This run uses the ASAP7 PDK with modified .lib files. The gates' delay, capacitance and power values were changed, so the results differ from those of the original ASAP7. The other PDK files (.lef, .gds, wire RC) are unchanged.

## src/rtl/mux_pkg.sv

```systemverilog
// mux_pkg: shared types and defaults for the registered source selector.
// Optional sticky selector-error flag is enabled by MUX_REG_SEL_ERR_EN.
package mux_pkg;

  typedef enum logic {
    MUX_EMPTY = 1'b0,
    MUX_FULL  = 1'b1
  } mux_state_e;

  localparam int unsigned PC_INC    = 4;
  localparam int          DEF_WIDTH = 32;

  function automatic bit sel_cfg_ok(
    input int sel_w,
    input int n_in,
    input int cidx
  );
    return (n_in >= 2) && (n_in <= 16)
      && ((1 << sel_w) >= n_in)
      && (cidx >= 0) && (cidx < n_in);
  endfunction

endpackage

```

## src/rtl/mux_sel_comb.sv

```systemverilog
// mux_sel_comb: combinational N-way lane select with one constant slot.
// Out-of-range selectors fall back to lane 0.
module mux_sel_comb
  import mux_pkg::*;
#(
  parameter int          WIDTH     = DEF_WIDTH,
  parameter int          N_IN      = 5,
  parameter int          SEL_W     = 3,
  parameter int          CONST_IDX = 1,
  parameter int unsigned CONST_VAL = PC_INC
) (
  input  logic [SEL_W-1:0]      selector,
  input  logic [N_IN*WIDTH-1:0] data_in,
  output logic [WIDTH-1:0]      sel_out
);

  logic [31:0] sel32;

  assign sel32 = 32'(selector);

  always_comb begin
    sel_out = data_in[0 +: WIDTH];
    for (int k = 1; k < N_IN; k++) begin
      if (sel32 == 32'(k)) begin
        sel_out = data_in[k*WIDTH +: WIDTH];
      end
    end
    if (sel32 == 32'(CONST_IDX)) begin
      sel_out = WIDTH'(CONST_VAL);
    end
  end

endmodule

```

## src/rtl/mux_reg_n.sv

```systemverilog
// mux_reg_n: N-way source selector with a single-entry registered output.
// Define MUX_REG_SEL_ERR_EN to build the sticky out-of-range flag.
module mux_reg_n
  import mux_pkg::*;
#(
  parameter int          WIDTH     = DEF_WIDTH,
  parameter int          N_IN      = 5,
  parameter int          SEL_W     = 3,
  parameter int          CONST_IDX = 1,
  parameter int unsigned CONST_VAL = PC_INC
) (
  input  logic                  clk,
  input  logic                  reset,
  input  logic [SEL_W-1:0]      selector,
  input  logic [N_IN*WIDTH-1:0] data_in,
  input  logic                  in_valid,
  output logic                  in_ready,
  output logic [WIDTH-1:0]      data_out,
  output logic                  out_valid,
  input  logic                  out_ready,
  output logic                  sel_err
);

  if (!sel_cfg_ok(SEL_W, N_IN, CONST_IDX)) begin : g_bad_cfg
    $error("mux_reg_n: bad SEL_W/N_IN/CONST_IDX");
  end

  mux_state_e       state;
  logic [WIDTH-1:0] sel_val;
  logic             accept;

  mux_sel_comb #(
    .WIDTH     (WIDTH),
    .N_IN      (N_IN),
    .SEL_W     (SEL_W),
    .CONST_IDX (CONST_IDX),
    .CONST_VAL (CONST_VAL)
  ) u_sel (
    .selector (selector),
    .data_in  (data_in),
    .sel_out  (sel_val)
  );

  assign out_valid = (state == MUX_FULL);
  assign in_ready  = !out_valid || out_ready;
  assign accept    = in_valid && in_ready;

  // data_out only moves on accept, so it never tracks held-time input churn
  always_ff @(posedge clk or posedge reset) begin
    if (reset) begin
      state    <= MUX_EMPTY;
      data_out <= '0;
    end else begin
      unique case (state)
        MUX_EMPTY: begin
          if (accept) begin
            state    <= MUX_FULL;
            data_out <= sel_val;
          end
        end
        MUX_FULL: begin
          if (accept) begin
            data_out <= sel_val;
          end else if (out_ready) begin
            state <= MUX_EMPTY;
          end
        end
        default: state <= MUX_EMPTY;
      endcase
    end
  end

`ifdef MUX_REG_SEL_ERR_EN
  logic err_q;
  logic oob;

  assign oob = 32'(selector) >= 32'(N_IN);

  always_ff @(posedge clk or posedge reset) begin
    if (reset) begin
      err_q <= 1'b0;
    end else if (accept && oob) begin
      err_q <= 1'b1;
    end
  end

  assign sel_err = err_q;
`else
  assign sel_err = 1'b0;
`endif

endmodule

```

## config.mk

```make
export PLATFORM = asap7
export DESIGN_NAME = mux_reg_n
export DESIGN_NICKNAME = d
export VERILOG_FILES = /design/src/rtl/mux_pkg.sv /design/src/rtl/mux_sel_comb.sv /design/src/rtl/mux_reg_n.sv
export SDC_FILE = /design/constraint.sdc
export NUM_CORES = 1
export LEC_CHECK = 0
export ABC_AREA = 1
export BC_NLDM_LIB_FILES = /design/modified/asap7sc7p5t_AO_RVT_FF_nldm_211120.lib /design/modified/asap7sc7p5t_INVBUF_RVT_FF_nldm_220122.lib /design/modified/asap7sc7p5t_OA_RVT_FF_nldm_211120.lib /design/modified/asap7sc7p5t_SIMPLE_RVT_FF_nldm_211120.lib /design/modified/asap7sc7p5t_SEQ_RVT_FF_nldm_220123.lib
export BUFFER_PORTS_ARGS = -buffer_cell BUFx2_ASAP7_75t_R
export CAP_MARGIN = 20
export CORE_MARGIN = 1
export CORE_UTILIZATION = 25
export CORNER = BC
export CTS_CLUSTER_DIAMETER = 5
export DETAILED_ROUTE_END_ITERATION = 8
export GPL_TIMING_DRIVEN = 1
export SLEW_MARGIN = 20
export SYNTH_ARGS = -nofsm -noshare
export SYNTH_HDL_FRONTEND = slang
export SYNTH_SLANG_ARGS = --single-unit
```

## constraint.sdc

```tcl
# times in ps, capacitances in fF
create_clock -name clk -period 100 [get_ports clk]
set_input_delay 5 -clock clk [delete_from_list [all_inputs] [get_ports clk]]
set_output_delay 5 -clock clk [all_outputs]
set_load 1 [all_outputs]
```

## asap7_excerpts/config.mk

```make
# Some lines of asap7/config.mk
# A value set with ?= is a default, which the design's own settings replace.
export DONT_USE_CELLS          = *x1p*_ASAP7* *xp*_ASAP7*
export DONT_USE_CELLS          += SDF* ICG*
export IO_PLACER_H             ?= M4
export IO_PLACER_V             ?= M5
export MIN_ROUTING_LAYER       ?= M2
export MIN_CLK_ROUTING_LAYER   ?= M4
export MAX_ROUTING_LAYER       ?= M7
```

## asap7_excerpts/tech.lef

```lef
# Some lines of asap7/lef/asap7_tech_1x_201209.lef
LAYER M1
  TYPE ROUTING ;
  DIRECTION VERTICAL ;
  PITCH 0.036 ;
  WIDTH 0.018 ;
END M1
LAYER M2
  TYPE ROUTING ;
  DIRECTION HORIZONTAL ;
  WIDTH 0.018 ;
  PITCH 0.045 0.036 ;
END M2
LAYER M3
  TYPE ROUTING ;
  DIRECTION VERTICAL ;
  PITCH 0.036 ;
  WIDTH 0.018 ;
END M3
LAYER M4
  TYPE ROUTING ;
  DIRECTION HORIZONTAL ;
  PITCH 0.048 ;
  WIDTH 0.024 ;
END M4
LAYER M5
  TYPE ROUTING ;
  DIRECTION VERTICAL ;
  PITCH 0.048 ;
  WIDTH 0.024 ;
END M5
LAYER M6
  TYPE ROUTING ;
  DIRECTION HORIZONTAL ;
  PITCH 0.064 ;
  WIDTH 0.032 ;
END M6
LAYER M7
  TYPE ROUTING ;
  DIRECTION VERTICAL ;
  PITCH 0.064 ;
  WIDTH 0.032 ;
  TYPE ROUTING ;
  DIRECTION VERTICAL ;
END M7
# Some lines of asap7/lef/asap7sc7p5t_28_R_1x_220121a.lef
SITE asap7sc7p5t
  CLASS CORE ;
  SIZE 0.054 BY 0.270 ;
END asap7sc7p5t
```

## asap7_excerpts/setRC.tcl

```tcl
# Some lines of asap7/setRC.tcl
# Resistance in kohm and capacitance in fF, per um of wire. Final timing uses extracted values instead.
set_layer_rc -layer M2 -resistance 4.62311E-02 -capacitance 1.84542E-01
set_layer_rc -layer M3 -resistance 3.63251E-02 -capacitance 1.53955E-01
set_layer_rc -layer M4 -resistance 2.03083E-02 -capacitance 1.89434E-01
set_layer_rc -layer M5 -resistance 1.93005E-02 -capacitance 1.71593E-01
set_layer_rc -layer M6 -resistance 1.18619E-02 -capacitance 1.76146E-01
set_layer_rc -layer M7 -resistance 1.25311E-02 -capacitance 1.47030E-01
set_wire_rc -signal -resistance 3.23151E-02 -capacitance 1.73323E-01
set_wire_rc -clock -resistance 5.13971E-02 -capacitance 1.44549E-01
```

## asap7_excerpts/modified/cells.lib

```liberty
/* modified .lib (not the original values) */
/* Excerpt of the modified library that the flow read. Cells: for some kinds of gate, the type with
   the most total area after synthesis of run 1. Some cells of the worst setup path after layout of
   run 1 are included. Some of that path's arcs have their delay table, with only the index points
   near the path's slews and loads. Where several tables fit an arc's edges, the slowest sets its
   delay; tables that set no delay on this path are left out. Further tables are examples, with
   their first few index points only. All files have the units and conditions of the first. Other
   cells, attributes and tables are omitted. */
/* /design/modified/asap7sc7p5t_AO_RVT_FF_nldm_211120.lib (modified) */
library (asap7sc7p5t_AO_RVT_FF_nldm_211120) {
  delay_model : table_lookup;
  capacitive_load_unit (1,ff);
  leakage_power_unit : "1pW";
  time_unit : "1ps";
  voltage_unit : "1V";
  nom_voltage : 0.77;
  lu_table_template (delay_template_7x7_x1) {
    variable_1 : input_net_transition;
    variable_2 : total_output_net_capacitance;
  }
  cell (AOI21x1_ASAP7_75t_R) {
    area : 0.11664;
    leakage_power () {
      value : 82.4085;
    }
    pin (Y) {
      direction : output;
      function : "(!A1 * !B) + (!A2 * !B)";
      max_capacitance : 23.04;
      timing () {
        related_pin : "A1";
        timing_sense : negative_unate;
        timing_type : combinational;
        cell_rise (delay_template_7x7_x1) {
          index_1 ("5, 10");
          index_2 ("0.36, 0.72");
          values ( \
            "4.35674, 5.11319", \
            "5.0431, 5.88403" \
          );
        }
      }
    }
    pin (A1) {
      direction : input;
      capacitance : 1.47535;
      rise_capacitance : 1.4557;
      fall_capacitance : 1.47535;
    }
    pin (A2) {
      direction : input;
      capacitance : 1.29683;
      rise_capacitance : 1.29572;
      fall_capacitance : 1.29683;
    }
    pin (B) {
      direction : input;
      capacitance : 1.47753;
      rise_capacitance : 1.47753;
      fall_capacitance : 1.47456;
    }
  }
}
/* /design/modified/asap7sc7p5t_INVBUF_RVT_FF_nldm_220122.lib (modified) */
library (asap7sc7p5t_INVBUF_RVT_FF_nldm_211120) {
  lu_table_template (delay_template_7x7_x1) {
    variable_1 : input_net_transition;
    variable_2 : total_output_net_capacitance;
  }
  cell (BUFx2_ASAP7_75t_R) {
    area : 0.0729;
    leakage_power () {
      value : 90.4577;
    }
    pin (Y) {
      direction : output;
      function : "A";
      max_capacitance : 92.16;
    }
    pin (A) {
      direction : input;
      capacitance : 0.467404;
      rise_capacitance : 0.467404;
      fall_capacitance : 0.467132;
    }
  }
  cell (BUFx6f_ASAP7_75t_R) {
    area : 0.1458;
    pin (Y) {
      direction : output;
      function : "A";
      max_capacitance : 184.32;
      timing () {
        related_pin : "A";
        timing_sense : positive_unate;
        timing_type : combinational;
        cell_rise (delay_template_7x7_x1) {
          index_1 ("5, 10, 20, 40");
          index_2 ("11.52, 23.04");
          values ( \
            "10.7547, 14.4235", \
            "11.803, 15.4702", \
            "13.5488, 17.2383", \
            "15.993, 19.6812" \
          );
        }
      }
    }
    pin (A) {
      direction : input;
      capacitance : 1.07986;
      rise_capacitance : 1.07986;
      fall_capacitance : 1.07699;
    }
  }
  cell (INVx1_ASAP7_75t_R) {
    area : 0.04374;
    leakage_power () {
      value : 33.9208;
    }
    pin (Y) {
      direction : output;
      function : "!A";
      max_capacitance : 46.08;
    }
    pin (A) {
      direction : input;
      capacitance : 0.656367;
      rise_capacitance : 0.656331;
      fall_capacitance : 0.656367;
    }
  }
  cell (INVx2_ASAP7_75t_R) {
    area : 0.05832;
    pin (Y) {
      direction : output;
      function : "!A";
      max_capacitance : 92.16;
      timing () {
        related_pin : "A";
        timing_sense : negative_unate;
        timing_type : combinational;
        cell_fall (delay_template_7x7_x1) {
          index_1 ("5, 10, 20, 40");
          index_2 ("2.88, 5.76, 11.52");
          values ( \
            "4.96354, 7.67128, 13.0482", \
            "6.16021, 8.92528, 14.3154", \
            "7.87652, 11.3208, 16.8082", \
            "10.1022, 14.7011, 21.5876" \
          );
        }
      }
    }
    pin (A) {
      direction : input;
      capacitance : 1.26763;
      rise_capacitance : 1.26671;
      fall_capacitance : 1.26763;
    }
  }
}
/* /design/modified/asap7sc7p5t_OA_RVT_FF_nldm_211120.lib (modified) */
library (asap7sc7p5t_OA_RVT_FF_nldm_211120) {
  lu_table_template (delay_template_7x7_x1) {
    variable_1 : input_net_transition;
    variable_2 : total_output_net_capacitance;
  }
  power_lut_template (power_template_7x7_x1) {
    variable_1 : input_transition_time;
    variable_2 : total_output_net_capacitance;
  }
  cell (OAI21x1_ASAP7_75t_R) {
    area : 0.11664;
    leakage_power () {
      value : 93.4061;
    }
    pin (Y) {
      direction : output;
      function : "(!A1 * !A2) + (!B)";
      max_capacitance : 46.08;
      timing () {
        related_pin : "A2";
        timing_sense : negative_unate;
        timing_type : combinational;
        cell_rise (delay_template_7x7_x1) {
          index_1 ("5, 10");
          index_2 ("0.72, 1.44");
          values ( \
            "5.79309, 7.2203", \
            "6.68567, 8.13314" \
          );
        }
      }
      timing () {
        related_pin : "B";
        timing_sense : negative_unate;
        timing_type : combinational;
        when : "(!A1 * A2)";
        cell_fall (delay_template_7x7_x1) {
          index_1 ("5, 10, 20");
          index_2 ("0.72, 1.44, 2.88");
          values ( \
            "4.87542, 6.04043, 8.27731", \
            "5.91592, 7.11911, 9.34625", \
            "7.34915, 8.92156, 11.5774" \
          );
        }
      }
      internal_power () {
        related_pin : "B";
        when : "(!A1 * A2)";
        rise_power (power_template_7x7_x1) {
          index_1 ("5, 10");
          index_2 ("0.72, 1.44");
          values ( \
            "0.627663, 0.6398", \
            "0.613123, 0.620446" \
          );
        }
      }
    }
    pin (A1) {
      direction : input;
      capacitance : 1.14007;
      rise_capacitance : 1.14007;
      fall_capacitance : 1.12693;
    }
    pin (A2) {
      direction : input;
      capacitance : 0.992606;
      rise_capacitance : 0.991401;
      fall_capacitance : 0.992606;
    }
    pin (B) {
      direction : input;
      capacitance : 1.26858;
      rise_capacitance : 1.26801;
      fall_capacitance : 1.26858;
    }
  }
}
/* /design/modified/asap7sc7p5t_SIMPLE_RVT_FF_nldm_211120.lib (modified) */
library (asap7sc7p5t_SIMPLE_RVT_FF_nldm_250407) {
  lu_table_template (delay_template_7x7) {
    variable_1 : input_net_transition;
    variable_2 : total_output_net_capacitance;
  }
  power_lut_template (power_template_7x7) {
    variable_1 : input_transition_time;
    variable_2 : total_output_net_capacitance;
  }
  cell (NAND2x1_ASAP7_75t_R) {
    area : 0.08748;
    cell_leakage_power : 59.1485;
    leakage_power () {
      value : 59.1485;
    }
    pin (Y) {
      direction : output;
      function : "(!A) + (!B)";
      max_capacitance : 46.08;
      timing () {
        related_pin : "A";
        timing_sense : negative_unate;
        timing_type : combinational;
        cell_rise (delay_template_7x7) {
          index_1 ("5, 10, 20");
          index_2 ("0.72, 1.44, 2.88");
          values ( \
            "7.52229, 9.46448, 13.2398", \
            "9.11216, 11.066, 14.867", \
            "11.9255, 14.2502, 18.2011" \
          );
        }
      }
    }
    pin (A) {
      direction : input;
      capacitance : 0.863184;
      rise_capacitance : 0.863184;
      fall_capacitance : 0.836248;
    }
    pin (B) {
      direction : input;
      capacitance : 0.86444;
      rise_capacitance : 0.863152;
      fall_capacitance : 0.86444;
    }
  }
  cell (NOR2x1_ASAP7_75t_R) {
    area : 0.08748;
    pin (Y) {
      direction : output;
      function : "(!A * !B)";
      max_capacitance : 46.08;
      timing () {
        related_pin : "B";
        timing_sense : negative_unate;
        timing_type : combinational;
        cell_rise (delay_template_7x7) {
          index_1 ("5, 10");
          index_2 ("1.44, 2.88, 5.76");
          values ( \
            "5.39606, 7.96967, 13.0211", \
            "6.41247, 9.00708, 14.0774" \
          );
        }
      }
    }
    pin (A) {
      direction : input;
      capacitance : 0.893341;
      rise_capacitance : 0.863255;
      fall_capacitance : 0.893341;
    }
    pin (B) {
      direction : input;
      capacitance : 0.905436;
      rise_capacitance : 0.905436;
      fall_capacitance : 0.903829;
    }
  }
  cell (NOR2x2_ASAP7_75t_R) {
    area : 0.1458;
    pin (Y) {
      direction : output;
      function : "(!A * !B)";
      max_capacitance : 92.16;
      timing () {
        related_pin : "B";
        timing_sense : negative_unate;
        timing_type : combinational;
        cell_rise (delay_template_7x7) {
          index_1 ("5, 10");
          index_2 ("5.76, 11.52, 23.04");
          values ( \
            "8.0767, 13.1609, 23.2506", \
            "9.11479, 14.2159, 24.3256" \
          );
        }
      }
    }
    pin (A) {
      direction : input;
      capacitance : 1.72881;
      rise_capacitance : 1.6718;
      fall_capacitance : 1.72881;
    }
    pin (B) {
      direction : input;
      capacitance : 1.8258;
      rise_capacitance : 1.8258;
      fall_capacitance : 1.82234;
    }
  }
  cell (NOR3x1_ASAP7_75t_R) {
    area : 0.16038;
    cell_leakage_power : 30.5466;
    leakage_power () {
      value : 30.5466;
    }
    pin (Y) {
      direction : output;
      function : "(!A * !B * !C)";
      max_capacitance : 46.08;
      internal_power () {
        related_pin : "C";
        rise_power (power_template_7x7) {
          index_1 ("5, 10, 20");
          index_2 ("0.72, 1.44");
          values ( \
            "1.61505, 1.6202", \
            "1.60278, 1.60901", \
            "1.59338, 1.59795" \
          );
        }
      }
    }
    pin (A) {
      direction : input;
      capacitance : 1.17689;
      rise_capacitance : 1.17689;
      fall_capacitance : 1.17303;
    }
    pin (B) {
      direction : input;
      capacitance : 1.14512;
      rise_capacitance : 1.10472;
      fall_capacitance : 1.14512;
    }
    pin (C) {
      direction : input;
      capacitance : 1.1129;
      rise_capacitance : 1.06811;
      fall_capacitance : 1.1129;
    }
  }
  cell (OR2x2_ASAP7_75t_R) {
    area : 0.08748;
    cell_leakage_power : 85.4392;
    leakage_power () {
      value : 85.4392;
    }
    pin (Y) {
      direction : output;
      function : "(A) + (B)";
      max_capacitance : 92.16;
      timing () {
        related_pin : "A";
        timing_sense : positive_unate;
        timing_type : combinational;
        cell_rise (delay_template_7x7) {
          index_1 ("5, 10");
          index_2 ("1.44, 2.88, 5.76");
          values ( \
            "8.85589, 10.3162, 12.8905", \
            "9.82353, 11.28, 13.8591" \
          );
        }
      }
    }
    pin (A) {
      direction : input;
      capacitance : 0.459295;
      rise_capacitance : 0.449209;
      fall_capacitance : 0.459295;
    }
    pin (B) {
      direction : input;
      capacitance : 0.457634;
      rise_capacitance : 0.457634;
      fall_capacitance : 0.457177;
    }
  }
  cell (TIEHIx1_ASAP7_75t_R) {
    area : 0.04374;
    cell_leakage_power : 0.864846;
    leakage_power () {
      value : 0.864846;
    }
    pin (H) {
      direction : output;
      function : "1";
    }
  }
}
/* /design/modified/asap7sc7p5t_SEQ_RVT_FF_nldm_220123.lib (modified) */
library (asap7sc7p5t_SEQ_RVT_FF_nldm_220123) {
  lu_table_template (delay_template_7x7) {
    variable_1 : input_net_transition;
    variable_2 : total_output_net_capacitance;
  }
  power_lut_template (passive_power_template_7x1) {
    variable_1 : input_transition_time;
  }
  cell (DFFASRHQNx1_ASAP7_75t_R) {
    area : 0.37908;
    leakage_power () {
      value : 162.07;
    }
    pin (QN) {
      direction : output;
      function : "IQN";
      max_capacitance : 46.08;
      timing () {
        related_pin : "CLK";
        timing_sense : non_unate;
        timing_type : rising_edge;
        cell_rise (delay_template_7x7) {
          index_1 ("5, 10");
          index_2 ("0.72, 1.44, 2.88");
          values ( \
            "26.2302, 28.7378, 32.8768", \
            "27.3059, 29.8207, 33.9617" \
          );
        }
      }
    }
    pin (CLK) {
      direction : input;
      capacitance : 0.49812;
      rise_capacitance : 0.49812;
      fall_capacitance : 0.497928;
      internal_power () {
        when : "(!D * !RESETN * !SETN * !QN)";
        rise_power (passive_power_template_7x1) {
          index_1 ("5, 10");
          values ( \
            "0.337845, 0.332957" \
          );
        }
      }
    }
    pin (D) {
      direction : input;
      capacitance : 0.617195;
      rise_capacitance : 0.617195;
      fall_capacitance : 0.614306;
    }
    pin (RESETN) {
      direction : input;
      capacitance : 0.79488;
      rise_capacitance : 0.79488;
      fall_capacitance : 0.7923;
    }
    pin (SETN) {
      direction : input;
      capacitance : 1.15282;
      rise_capacitance : 1.15049;
      fall_capacitance : 1.15282;
    }
    ff (IQN,IQNN) {
      clear : "!SETN";
      clocked_on : "CLK";
      next_state : "!D";
      preset : "!RESETN";
    }
  }
}
```

# results with the modified .lib
# Word level (Yosys, flattened, before mapping)

Cells that the tools add are included.

Equality and inequality tests: 4
Mux-type cells: 9
Bitwise logic cells: 1
Reduce and logical (&&, ||, !) cells: 3

Operators with widths:

| cell                                           | count |
|---|---|
| two-way mux 32 bit                             | 5 |
| == test 3 x 2 -> 1 bit (second input constant) | 2 |
| == test 3 x 1 -> 1 bit (second input constant) | 1 |
| == test 3 bit (second input constant)          | 1 |
| two-way mux 1 bit                              | 3 |
| case mux 1 bit (2 select lines)                | 1 |
| logical AND 1 bit                              | 1 |
| logical NOT 1 bit                              | 1 |
| logical OR 1 bit                               | 1 |
| inverter 1 bit                                 | 1 |

Flip-flop bits (word level): 33
Input bits: 167

# Depth between registers and ports, before layout

Gate-level depths: netlist of run 1.

Word-level depth: 6
Depth in mapped cells: 8

# Modules after synthesis

A second synthesis of run 1 with hierarchy kept.

Cells, all modules: 472
Area, all modules: 56.089 um^2

Modules (own cells, without submodules):

| module       | instances | cells each | area each (um^2) |
|---|---|---|---|
| mux_sel_comb | 1         | 292        | 28.825 |
| mux_reg_n    | 1         | 180        | 27.265 |

# Least setup slack after synthesis of run 1

OpenSTA, ideal clock, no wires.

Path type: reg-to-reg
From: register state, in the netlist out_valid
To: register data_out[0]
Library setup time: 10.5 ps
Arrival time: 88.8 ps
Required time: 89.5 ps
Setup slack: 0.7 ps
Stages on the path, launching flop included: 8
Path buffers: 1
Cell sequence: DFFASRHQNx1 NOR2x1 NOR2x1 INVx2 NOR2x2 BUFx5 OAI21x1 OAI21x1

Cells in the longest elaborated chain, start to end: 3

Ends and longest elaborated chain:

| item                   | RTL line        | source |
|---|---|---|
| start, declared        | mux_reg_n.sv:28 | `mux_state_e state;` |
| start signal, assigned | mux_reg_n.sv:51 | `state <= MUX_EMPTY;` |
| start signal, assigned | mux_reg_n.sv:57 | `state <= MUX_FULL;` |
| start signal, assigned | mux_reg_n.sv:65 | `state <= MUX_EMPTY;` |
| logical NOT 1 bit      | mux_reg_n.sv:45 | `assign in_ready = !out_valid \|\| out_ready;` |
| logical OR 1 bit       | mux_reg_n.sv:45 |  |
| logical AND 1 bit      | mux_reg_n.sv:46 | `assign accept = in_valid && in_ready;` |
| end signal, assigned   | mux_reg_n.sv:58 | `data_out <= sel_val;` |
| end signal, assigned   | mux_reg_n.sv:63 | `data_out <= sel_val;` |
| end, declared          | mux_reg_n.sv:18 | `output logic [WIDTH-1:0] data_out,` |

Every way passes these cells.
A chain may end at the register's enable or synchronous reset.

# Worst setup path after layout of run 1

From: register state, in the netlist out_valid
To: register data_out[23]

Same word-level chain as after synthesis.

# The excerpt's cells in the synthesized netlist of run 1

Cells by type:

| cell             | count | area (um^2) |
|---|---|---|
| DFFASRHQNx1      | 33    | 12.510 |
| NOR3x1           | 62    | 9.944 |
| OAI21x1          | 63    | 7.348 |
| AOI21x1          | 33    | 3.849 |
| NOR2x1           | 34    | 2.974 |
| NAND2x1          | 32    | 2.799 |
| INVx1            | 38    | 1.662 |
| BUFx2            | 19    | 1.385 |
| BUFx6f           | 5     | 0.729 |
| NOR2x2           | 3     | 0.437 |
| INVx2            | 3     | 0.175 |
| OR2x2            | 1     | 0.087 |
| TIEHIx1          | 1     | 0.044 |
| other types (10) | 50    | 5.103 |
| all cells        | 377   | 49.047 |

# Worst setup path after layout of run 1, arc by arc

With extracted wires. A load is pins plus wire; the timer also models wire resistance, so a delay can differ from the table's value at that load.

Path type: reg-to-reg
Launch clock arrival: 26.5 ps

Arc by arc:

| cell        | timing arc | edges        | wire delay to the input (ps) | slew at the input (ps) | fanout | load (fF) | cell delay (ps) |
|---|---|---|---|---|---|---|---|
| DFFASRHQNx1 | CLK to QN  | rise to rise | 0.0                          | 9.8                    | 2      | 1.73      | 30.5 |
| NOR2x1      | B to Y     | rise to fall | 0.2                          | 14.5                   | 2      | 1.81      | 7.5 |
| NOR2x1      | B to Y     | fall to rise | 0.2                          | 9.0                    | 2      | 1.90      | 7.0 |
| INVx2       | A to Y     | rise to fall | 0.1                          | 10.1                   | 2      | 3.21      | 6.3 |
| NOR2x2      | B to Y     | fall to rise | 0.3                          | 8.5                    | 5      | 6.57      | 8.9 |
| BUFx6f      | A to Y     | rise to rise | 1.8                          | 17.1                   | 8      | 11.90     | 11.4 |
| OAI21x1     | B to Y     | rise to fall | 3.6                          | 16.0                   | 1      | 1.11      | 7.5 |
| OAI21x1     | A2 to Y    | fall to rise | 0.1                          | 8.8                    | 1      | 0.84      | 6.7 |

Arrival time: 118.7 ps
Required time: 117.1 ps
Setup slack: -1.6 ps

# results with the modified .lib
==> qor.yml, run 1 <==
detailed_routing:
  wl_m2_um: 564
  wl_m3_um: 733
  vias_per_cell: 5.83
  dr.pass1.iters: 2
  wl_m4_um: 129
  routed.top_layer: "M5"
  drtIter0Drc: 58
  drc: 0
  routedWlPerCell_um: 1.84
  num_vias: 4853
  postRouteAntennaNets: 0
  drt_wl_total_mm: 1.53
placed_design:
  hpwl_mm: 1.19
  port_buffers: 168
  placed_area_um2: 67.5
  gp_congestion: 0.540
  dp.cells: 687
worst_setup_path:
  cp-start-kind: "flip-flop"
  path_max_fanout: 8
  reg2reg_from: "out_valid"
  cp.arrival_ps: 119
  end_kind: "flip-flop"
  crit_start: "out_valid"
  crit_required_ps: 117
  crit_type: "reg2reg"
finish:
  layout-drive-gt1-share: 0.504
  n_antenna_cell: 0
  multiInputGateArea_um2: 31.3
  register_area_um2: 12.5
  area_growth_pct: 59.7
  utilization: 0.408
  fin_cells: 832
  finalInstanceArea_um2: 78.3
  nFillCells: 1008
  nets: 898
yosys:
  synth.area.top_cells: "DFFASRHQNx1 (26%), NOR3x1 (20%), OAI21x1 (15%)"
  syn_area_um2: 49.0
  synth_most_common_cell: "OAI21x1"
  async_flop_share: 1.00
  synth.largest_area_cell: "DFFASRHQNx1"
  synth_commonest_cells: "OAI21x1 (63), NOR3x1 (62), INVx1 (38), NOR2x1 (34)"
  yosys_warnings: 1
  yosysTopAreaCellShare: 0.255
  synth.distinct_cells: 23
  ys.flop_type: "DFFASRHQNx1"
  seq_area_frac_synth: 0.255
  yosys_register_bits: 33
  syn_inst: 377
  syn_area_per_cell_um2: 0.130
power:
  power.density_mw_per_mm2: 23800
  ir_drop_mv: 5.99
  leakage_nw: 37.1
die:
  fp.dieH_um: 16.0
  io_pins: 202
  die_area_um2: 256
  start_util: 0.256
  die_w_um: 16.0
  core_um2: 192
  fp-row-count: 51
clocking:
  cts_tree: "done"
  cts_sinks: 33
  cts_inserted_buffers: 5
  htree_levels: 2
  clk_pin_slew_ps: 10
  cts_root_buf: "BUFx4"
  cts_buffer_depth: 2
  clk_latency_ps: 27
global_routing:
  grt_max_degree: 34
  gr-usage-all-layers: 0.0739
  grt_pass1_wl_mm: 2.44
  grt-ovfl-total: 0
  grt_pass1_vias: 5197
timing:
  period_share: 1.02
  grt_setup_unrepaired: "true"
  max-slew-margin-rel: 0.838
  fin_ws_ps: -1.60
  finalSetupViolCount: 14
  layout_min_cycle_time_ps: 102
  fmax_ghz: 9.84
  fin_skew_ps: 0.927
  tightest_slew_ps: 52.0
  hold_violations: 0
  setup_tns_ps: -11.5
  slew_violations: 0
outcome:
  violations: "negative setup slack"
  outcome: "complete, but fails checks"
flow_run:
  drv_cap: 0
worst_hold_path:
  hold_class: "in2async"
## metal layers
| layer | vias up | track usage |
|---|---|---|
| M7 | - | 0 |
| M6 | 0 | 0 |
| M5 | 0 | 0.0319 |
| M4 | 93 | 0.0263 |
| M3 | 268 | 0.150 |
| M2 | 2575 | 0.151 |
| M1 | 1917 | - |
## kinds of logic (layout without fill, tap and decap cells)
kind of cell / Yosys count / after routing / synth area share
buffers and inverters: 77 / 398 / 0.104
and+or+nand+nor: 135 / 135 / 0.346
DFF: 33 / 33 / 0.255
AOI/OAI and AO/OA: 130 / 130 / 0.293
other: 2 / 34 / 0.00178
## per-stage QoR
step / setup WS [ps] / total power, mW / hold slack, ps
2_1_floorplan: 0.680 / 1.12 / 7.30
3_3_place_gp: -0.520 / 1.44 / 14.8
3_5_place_dp: -1.29 / 1.45 / 14.8
4_1_cts: -0.242 / 1.88 / 0.108
5_1_grt: -6.47 / 1.95 / 0.294
6_report: -1.60 / 1.86 / 0.592
## path summary, 6_finish.rpt
path                                     end  slack, ps  depth (start not counted)
worst min-delay path            data_out[19]        0.6                          4
worst max register to register  data_out[23]         -2                          7
max in group asynchronous          out_valid         66                          5
worst max-delay path            data_out[23]         -2                          7
min in group clk                data_out[13]          3                          5
worst min register to register   data_out[2]         34                          3
## power breakdown
part	internal (mW)	switching, mW
Sequential	0.518	0.0239
Combinational	0.543	0.492
Clock	0.122	0.161
Total	1.18	0.677
## layout by cell type, fill, tap and decap left out
cell type and n:
AO21x1 31, AOI211x1 2, AOI21x1 33, BUFx2 304, BUFx3 21, BUFx4 5
BUFx4f 2, BUFx6f 22, DFFASRHQNx1 33, INVx1 38, INVx2 4, INVx4 2
NAND2x1 32, NAND2x2 1, NOR2x1 34, NOR2x2 3, NOR3x1 62, NOR3x2 2
OA21x2 1, OAI21x1 63, OR2x2 1, TIEHIx1 33, TIELOx1 1
## flip-flops by register name, summed over array words and instances, names as in the netlist
signal / flops
data_out: 32
out_valid: 1
## area by class of cell
cell class	count	area share
Clock buffer	5	0.00652
Tie cell	34	0.0190
Clock inverter	1	0.000745
Inverter	43	0.0257
Multi-Input combinational cell	265	0.400
Sequential cell	33	0.160
Timing Repair Buffer	349	0.350
Tap cell	102	0.0380
## critical path, stage by stage (launching register included)
cell	delay (ps)
DFFASRHQNx1	31
NOR2x1	7
NOR2x1	7
INVx2	6
NOR2x2	9
BUFx6f	11
OAI21x1	8
OAI21x1	7
## repair_timing
item                                    in CTS  in global routing
endpoints found under the hold margin       39                  0
hold buffers                               136                  0
setup buffers                                2                  1
gates cloned                                 0                  0
endpoints found under the setup margin      19                 32
pin swaps                                    7                 15
gates resized for setup                      0                  2
Power figures use the tool's default switching activity.
==> inputs of run 2 (changes only) <==
Settings changed: SKIP_CTS_REPAIR_TIMING set to 1.
# results with the modified .lib
==> qor.yml, run 2 (synthesis gave the netlist of run 1 again) <==
placed_design:
  gp_congestion: 0.540  # unchanged
  port_buffers: 168  # unchanged
  dp.cells: 687  # unchanged
  hpwl_mm: 1.19  # unchanged
finish:
  largest_reg_flops: 32  # unchanged
  layout_commonest_cell: "BUFx2"
  fin_cells: 828  # -0.48%
  nets: 894  # -0.45%
  layout-drive-gt1-share: 0.501  # -0.00273
  final_cell_mix: "BUFx2 (301), OAI21x1 (63), NOR3x1 (62), INVx1 (38), NOR2x1 (34)"
  n_antenna_cell: 0  # unchanged
  area_growth_pct: 59.1
  multiInputGateArea_um2: 31.3  # unchanged
  register_area_um2: 12.5  # unchanged
  regMostFlops: "data_out"
  nFillCells: 988  # -2.0%
detailed_routing:
  dr.pass1.iters: 3  # +1
  drt_wl_total_mm: 1.53  # -0.20%
  drc: 0  # unchanged
  postRouteAntennaNets: 0  # unchanged
  vias_per_cell: 5.79  # -0.70%
  routedWlPerCell_um: 1.84  # +0.29%
  num_vias: 4796  # -1.2%
  drtIter0Drc: 36  # -38%
timing:
  grt_setup_unrepaired: "true"
  hold_violations: 0  # unchanged
  fmax_ghz: 9.89  # +0.49%
  period_share: 1.01  # -0.00495
  whs_ps: 0.874  # +0.282 ps
  max-slew-margin-rel: 0.834  # -0.00309
  finalSetupViolCount: 12  # -2
  fin_ws_ps: -1.11  # +0.495 ps
  slew_violations: 0  # unchanged
  layout_min_cycle_time_ps: 101  # -0.495 ps
  tightest_slew_ps: 53.0  # +0.990 ps
  fin_skew_ps: 0.950  # +0.0225 ps
power:
  ir_drop_mv: 6.02  # +0.65%
  p_switching_mw: 0.676  # about the same
  power.density_mw_per_mm2: 23800  # +0.14%
  combPwrFrac: 0.554  # -0.002
  pwr-share-clk: 0.153  # about the same
  p_int_mw: 1.18  # -0.38%
  power_frac_seq: 0.292  # about the same
  swShare: 0.365  # +0.000829
  leakage_nw: 36.9  # -0.53%
die:
  die_w_um: 16.0  # unchanged
  io_pins: 202  # unchanged
  core_um2: 192  # unchanged
  die_area_um2: 256  # unchanged
  fp-row-count: 51  # unchanged
  start_util: 0.256  # unchanged
  fp.dieH_um: 16.0  # unchanged
worst_setup_path:
  cpPeakStageDelay_ps: 31  # about the same
  slowest_stage: "DFFASRHQNx1"
  cp_num_buf_inv: 2  # unchanged
  critical_path.top_delay_family: "flip-flops"
  cp.arrival_ps: 118  # about the same
  cp-start-kind: "flip-flop"
  crit_type: "reg2reg"
  end_kind: "flip-flop"
  worstPathCellList: "NOR2x1, NOR2x1, INVx2, NOR2x2, BUFx6f, OAI21x1, OAI21x1"
  crit_required_ps: 117  # about the same
  path_max_fanout: 8  # unchanged
clocking:
  cts_buffer_depth: 2  # unchanged
  cts_tree: "done"
  cts_root_buf: "BUFx4"
  clk_latency_ps: 27  # about the same
  cts_inserted_buffers: 5  # unchanged
  clk_pin_slew_ps: 10  # about the same
  cts_sinks: 33  # unchanged
  htree_levels: 2  # unchanged
global_routing:
  grt_pass1_vias: 4417  # -15%
  gr-usage-all-layers: 0.0694  # -0.00451
  grt_pass1_wl_mm: 2.25  # -7.7%
  grt-ovfl-total: 0  # unchanged
  grt_max_degree: 34  # unchanged
outcome:
  outcome: "complete, but fails checks"
  violations: "negative setup slack"
worst_hold_path:
  hold_class: "in2async"
flow_run:
  drv_cap: 0  # unchanged
==> run 2: cell types whose count changed in the layout (fill, tap and decap cells not counted) <==
cell	previous run	this run
BUFx2	304	301
BUFx3	21	20
==> run 2: per-stage QoR <==
step	worst slack, ps	cell area, um^2	utilization	TNS (ps)	total power [mW]
final	-1.11	78.0	0.407	-5.92	1.86
after global routing	-5.28	78.0	0.407	-91.6	1.95
after CTS	-2.47	68.1	0.355	-25.9	1.74
after detailed placement	-1.29	67.5	0.352	-6.61	1.45
after global placement	-0.520	67.5	0.352	-0.909	1.44
after floorplan	0.680	50.4	-	0	1.12
==> run 2: layout make-up <==
type,instances,share of cell area
Tap cell,102,0.0381
Multi-Input combinational cell,265,0.402
Tie cell,34,0.0191
Timing Repair Buffer,345,0.348
Clock inverter,1,0.000748
Sequential cell,33,0.160
Inverter,43,0.0258
Clock buffer,5,0.00654
==> run 2: tightest hold or removal path: stages <==
cell   delay [ps]
BUFx2           7
BUFx2           8
BUFx2           8
INVx1          16
==> run 2: final timing paths <==
check                        startpoint      endpoint  slack (ps)  cells after the start
hold reg to reg             data_out[2]   data_out[2]          33                      3
setup reg to reg              out_valid  data_out[30]          -1                      7
min in group clk           data_in[141]  data_out[13]           2                      5
max in group asynchronous         reset     out_valid          66                      5
hold / removal                    reset  data_out[19]         0.9                      4
setup / recovery              out_valid  data_out[30]          -1                      7
==> run 2: power by group through the flow <==
stage	Combinational, mW	Sequential (mW)	Clock [mW]
after floorplan	0.571	0.548	0
after global placement	0.890	0.550	0
after detailed placement	0.898	0.551	0
after CTS	0.901	0.543	0.299
after global routing	1.08	0.546	0.318
final	1.03	0.542	0.285
==> run 2: layer usage <==
layer  vias up  global-route usage  wire, um
M1        1909                   -         -
M2        2509               0.146       566
M3         285               0.136       730
M4          93              0.0295       133
M5           0              0.0279        94
M6           0                   0         0
M7           -                   0         0
==> inputs of run 3 (changes only) <==
Settings changed: CTS_CLUSTER_DIAMETER 5 to unset, PLACE_DENSITY set to 0.62.
# results with the modified .lib
==> qor.yml, run 3 (synthesis gave the netlist of run 1 again) <==
placed_design:
  port_buffers: 168  # unchanged
  hpwl_mm: 1.11  # -6.5%
  placed_area_um2: 66.2  # -2.0%
  dp.cells: 675  # -1.7%
  gp_congestion: 0.549  # +1.8%
timing:
  finalSetupViolCount: 4  # -8
  whs_ps: 1.74  # +0.868 ps
  max-slew-margin-rel: 0.800  # -0.0341
  period_share: 1.01  # -0.00604
  fin_skew_ps: 0.926  # -0.0237 ps
  hold_violations: 0  # unchanged
  slew_violations: 0  # unchanged
  grt_setup_unrepaired: "true"
  tightest_slew_ps: 63.9  # +10.9 ps
  fmax_ghz: 9.95  # +0.60%
  fin_ws_ps: -0.506  # +0.604 ps
  layout_min_cycle_time_ps: 101  # -0.604 ps
detailed_routing:
  drc: 0  # unchanged
  routedWlPerCell_um: 1.80  # -2.2%
  wl_m3_um: 672  # -7.9%
  wl_m2_um: 562  # -0.71%
  drt_wl_total_mm: 1.47  # -3.5%
  drtIter0Drc: 84  # +130%
  dr.pass1.iters: 3  # unchanged
  postRouteAntennaNets: 0  # unchanged
  num_vias: 4759  # -0.77%
  wl_m4_um: 137  # +3.0%
  vias_per_cell: 5.82  # +0.56%
clocking:
  cts_sinks: 33  # unchanged
  clk_latency_ps: 27  # about the same
  cts_tree: "done"
  cts_buffer_depth: 2  # unchanged
  cts_inserted_buffers: 5  # unchanged
  clk_pin_slew_ps: 12  # about the same
  htree_levels: 2  # unchanged
  cts_root_buf: "BUFx4"
power:
  combPwrFrac: 0.547  # -0.007
  ir_drop_mv: 5.58  # -7.3%
  pwr-share-clk: 0.159  # +0.006
  swShare: 0.368  # +0.00357
  p_switching_mw: 0.680  # +0.45%
  leakage_nw: 35.6  # -3.4%
  p_int_mw: 1.17  # -1.1%
  total_power_mw: 1.85  # -0.52%
  power.density_mw_per_mm2: 24000  # +0.99%
  power_frac_seq: 0.293  # about the same
finish:
  regMostFlops: "data_out"
  nFillCells: 1027  # +3.9%
  largest_reg_flops: 32  # unchanged
  n_antenna_cell: 0  # unchanged
  register_area_um2: 12.5  # unchanged
  multiInputGateArea_um2: 31.4  # +0.19%
  finalInstanceArea_um2: 76.9  # -1.5%
  final_cell_mix: "BUFx2 (303), OAI21x1 (63), NOR3x1 (62), INVx1 (38), NOR2x1 (34)"
  layout-drive-gt1-share: 0.495  # -0.00627
  area_growth_pct: 56.7
  layout_commonest_cell: "BUFx2"
  fin_cells: 817  # -1.3%
  nets: 883  # -1.2%
  utilization: 0.401  # -0.00608
die:
  io_pins: 202  # unchanged
  die_w_um: 16.0  # unchanged
  start_util: 0.256  # unchanged
  fp.dieH_um: 16.0  # unchanged
  core_um2: 192  # unchanged
  die_area_um2: 256  # unchanged
  fp-row-count: 51  # unchanged
global_routing:
  grt_pass1_vias: 4267  # -3.4%
  grt_max_degree: 34  # unchanged
  grt-ovfl-total: 0  # unchanged
  gr-usage-all-layers: 0.0671  # -0.00225
  grt_pass1_wl_mm: 2.15  # -4.7%
outcome:
  violations: "negative setup slack"
  outcome: "complete, but fails checks"
worst_hold_path:
  hold_depth: 6
  hold_class: "in2reg"
  hold_end: "data_out[31]"
  min_from: "data_in[31]"
worst_setup_path:
  r2r-end: "data_out[20]"
  slowest_stage: "DFFASRHQNx1"
  r2r_cells: 7  # unchanged
  worstPathCellList: "NOR2x1, NOR2x1, INVx2, NOR2x2, BUFx3, OAI21x1, OAI21x1"
  cp.arrival_ps: 118  # about the same
  crit_required_ps: 117  # about the same
  path_max_fanout: 6  # -2
  crit_type: "reg2reg"
  reg2reg_from: "out_valid"
  cp-start-kind: "flip-flop"
  crit_start: "out_valid"
  r2r_setup_slack_ps: -0.5  # about the same
  cpPeakStageDelay_ps: 30  # about the same
  end_kind: "flip-flop"
flow_run:
  drv_cap: 0  # unchanged
[run 3: changes by cell type in the layout (fill, tap and decap cells not counted)]
cell / change
BUFx4f: -2
BUFx3: -7
NAND2x2: +1
BUFx10: +1
BUFx2: +2
BUFx6f: -5
NAND2x1: -1
[run 3: worst max-delay path by stage]
stage / end / depth (start not counted)
after CTS: data_out[0] / 7
after detailed placement: data_out[0] / 7
after global placement: data_out[0] / 7
after floorplan: data_out[0] / 7
final: data_out[20] / 7
after global routing: data_out[27] / 7
[run 3: layout make-up]
class	instances	share of cell area
multi-input combinational	265	0.408
timing repair buffer	334	0.337
sequential	33	0.163
tap	102	0.0387
inverter	43	0.0262
tie	34	0.0194
clock buffer	5	0.00664
clock inverter	1	0.000759
[run 3: stage by stage]
step | worst slack [ps] | setup TNS (ps)
finish | -0.506 | -1.08
global route | -4.61 | -93.1
CTS | -3.03 | -19.7
detailed placement | -2.49 | -15.7
global placement | -1.59 | -8.82
floorplan | 0.680 | 0
[run 3: per-layer routing]
layer,global-route usage,vias to the layer above,part of all wire
M1,-,1887,-
M2,0.144,2482,0.38
M3,0.121,291,0.46
M4,0.0325,99,0.093
M5,0.0326,0,0.067
M6,0,0,0
M7,0,-,0
[run 3: worst max-delay path: cells and delay by family, from the launching register on]
kind	cells	cell delay [ps]
buf+inv	2	21
flops	1	30
simple gates	3	22
compound gates	2	15
[run 3: power groups by stage]
stage	logic [mW]	registers, mW	clock network (mW)
after CTS	0.876	0.542	0.305
after global placement	0.872	0.549	0
final	1.01	0.541	0.294
after global routing	1.06	0.545	0.319
after detailed placement	0.874	0.550	0
after floorplan	0.571	0.548	0
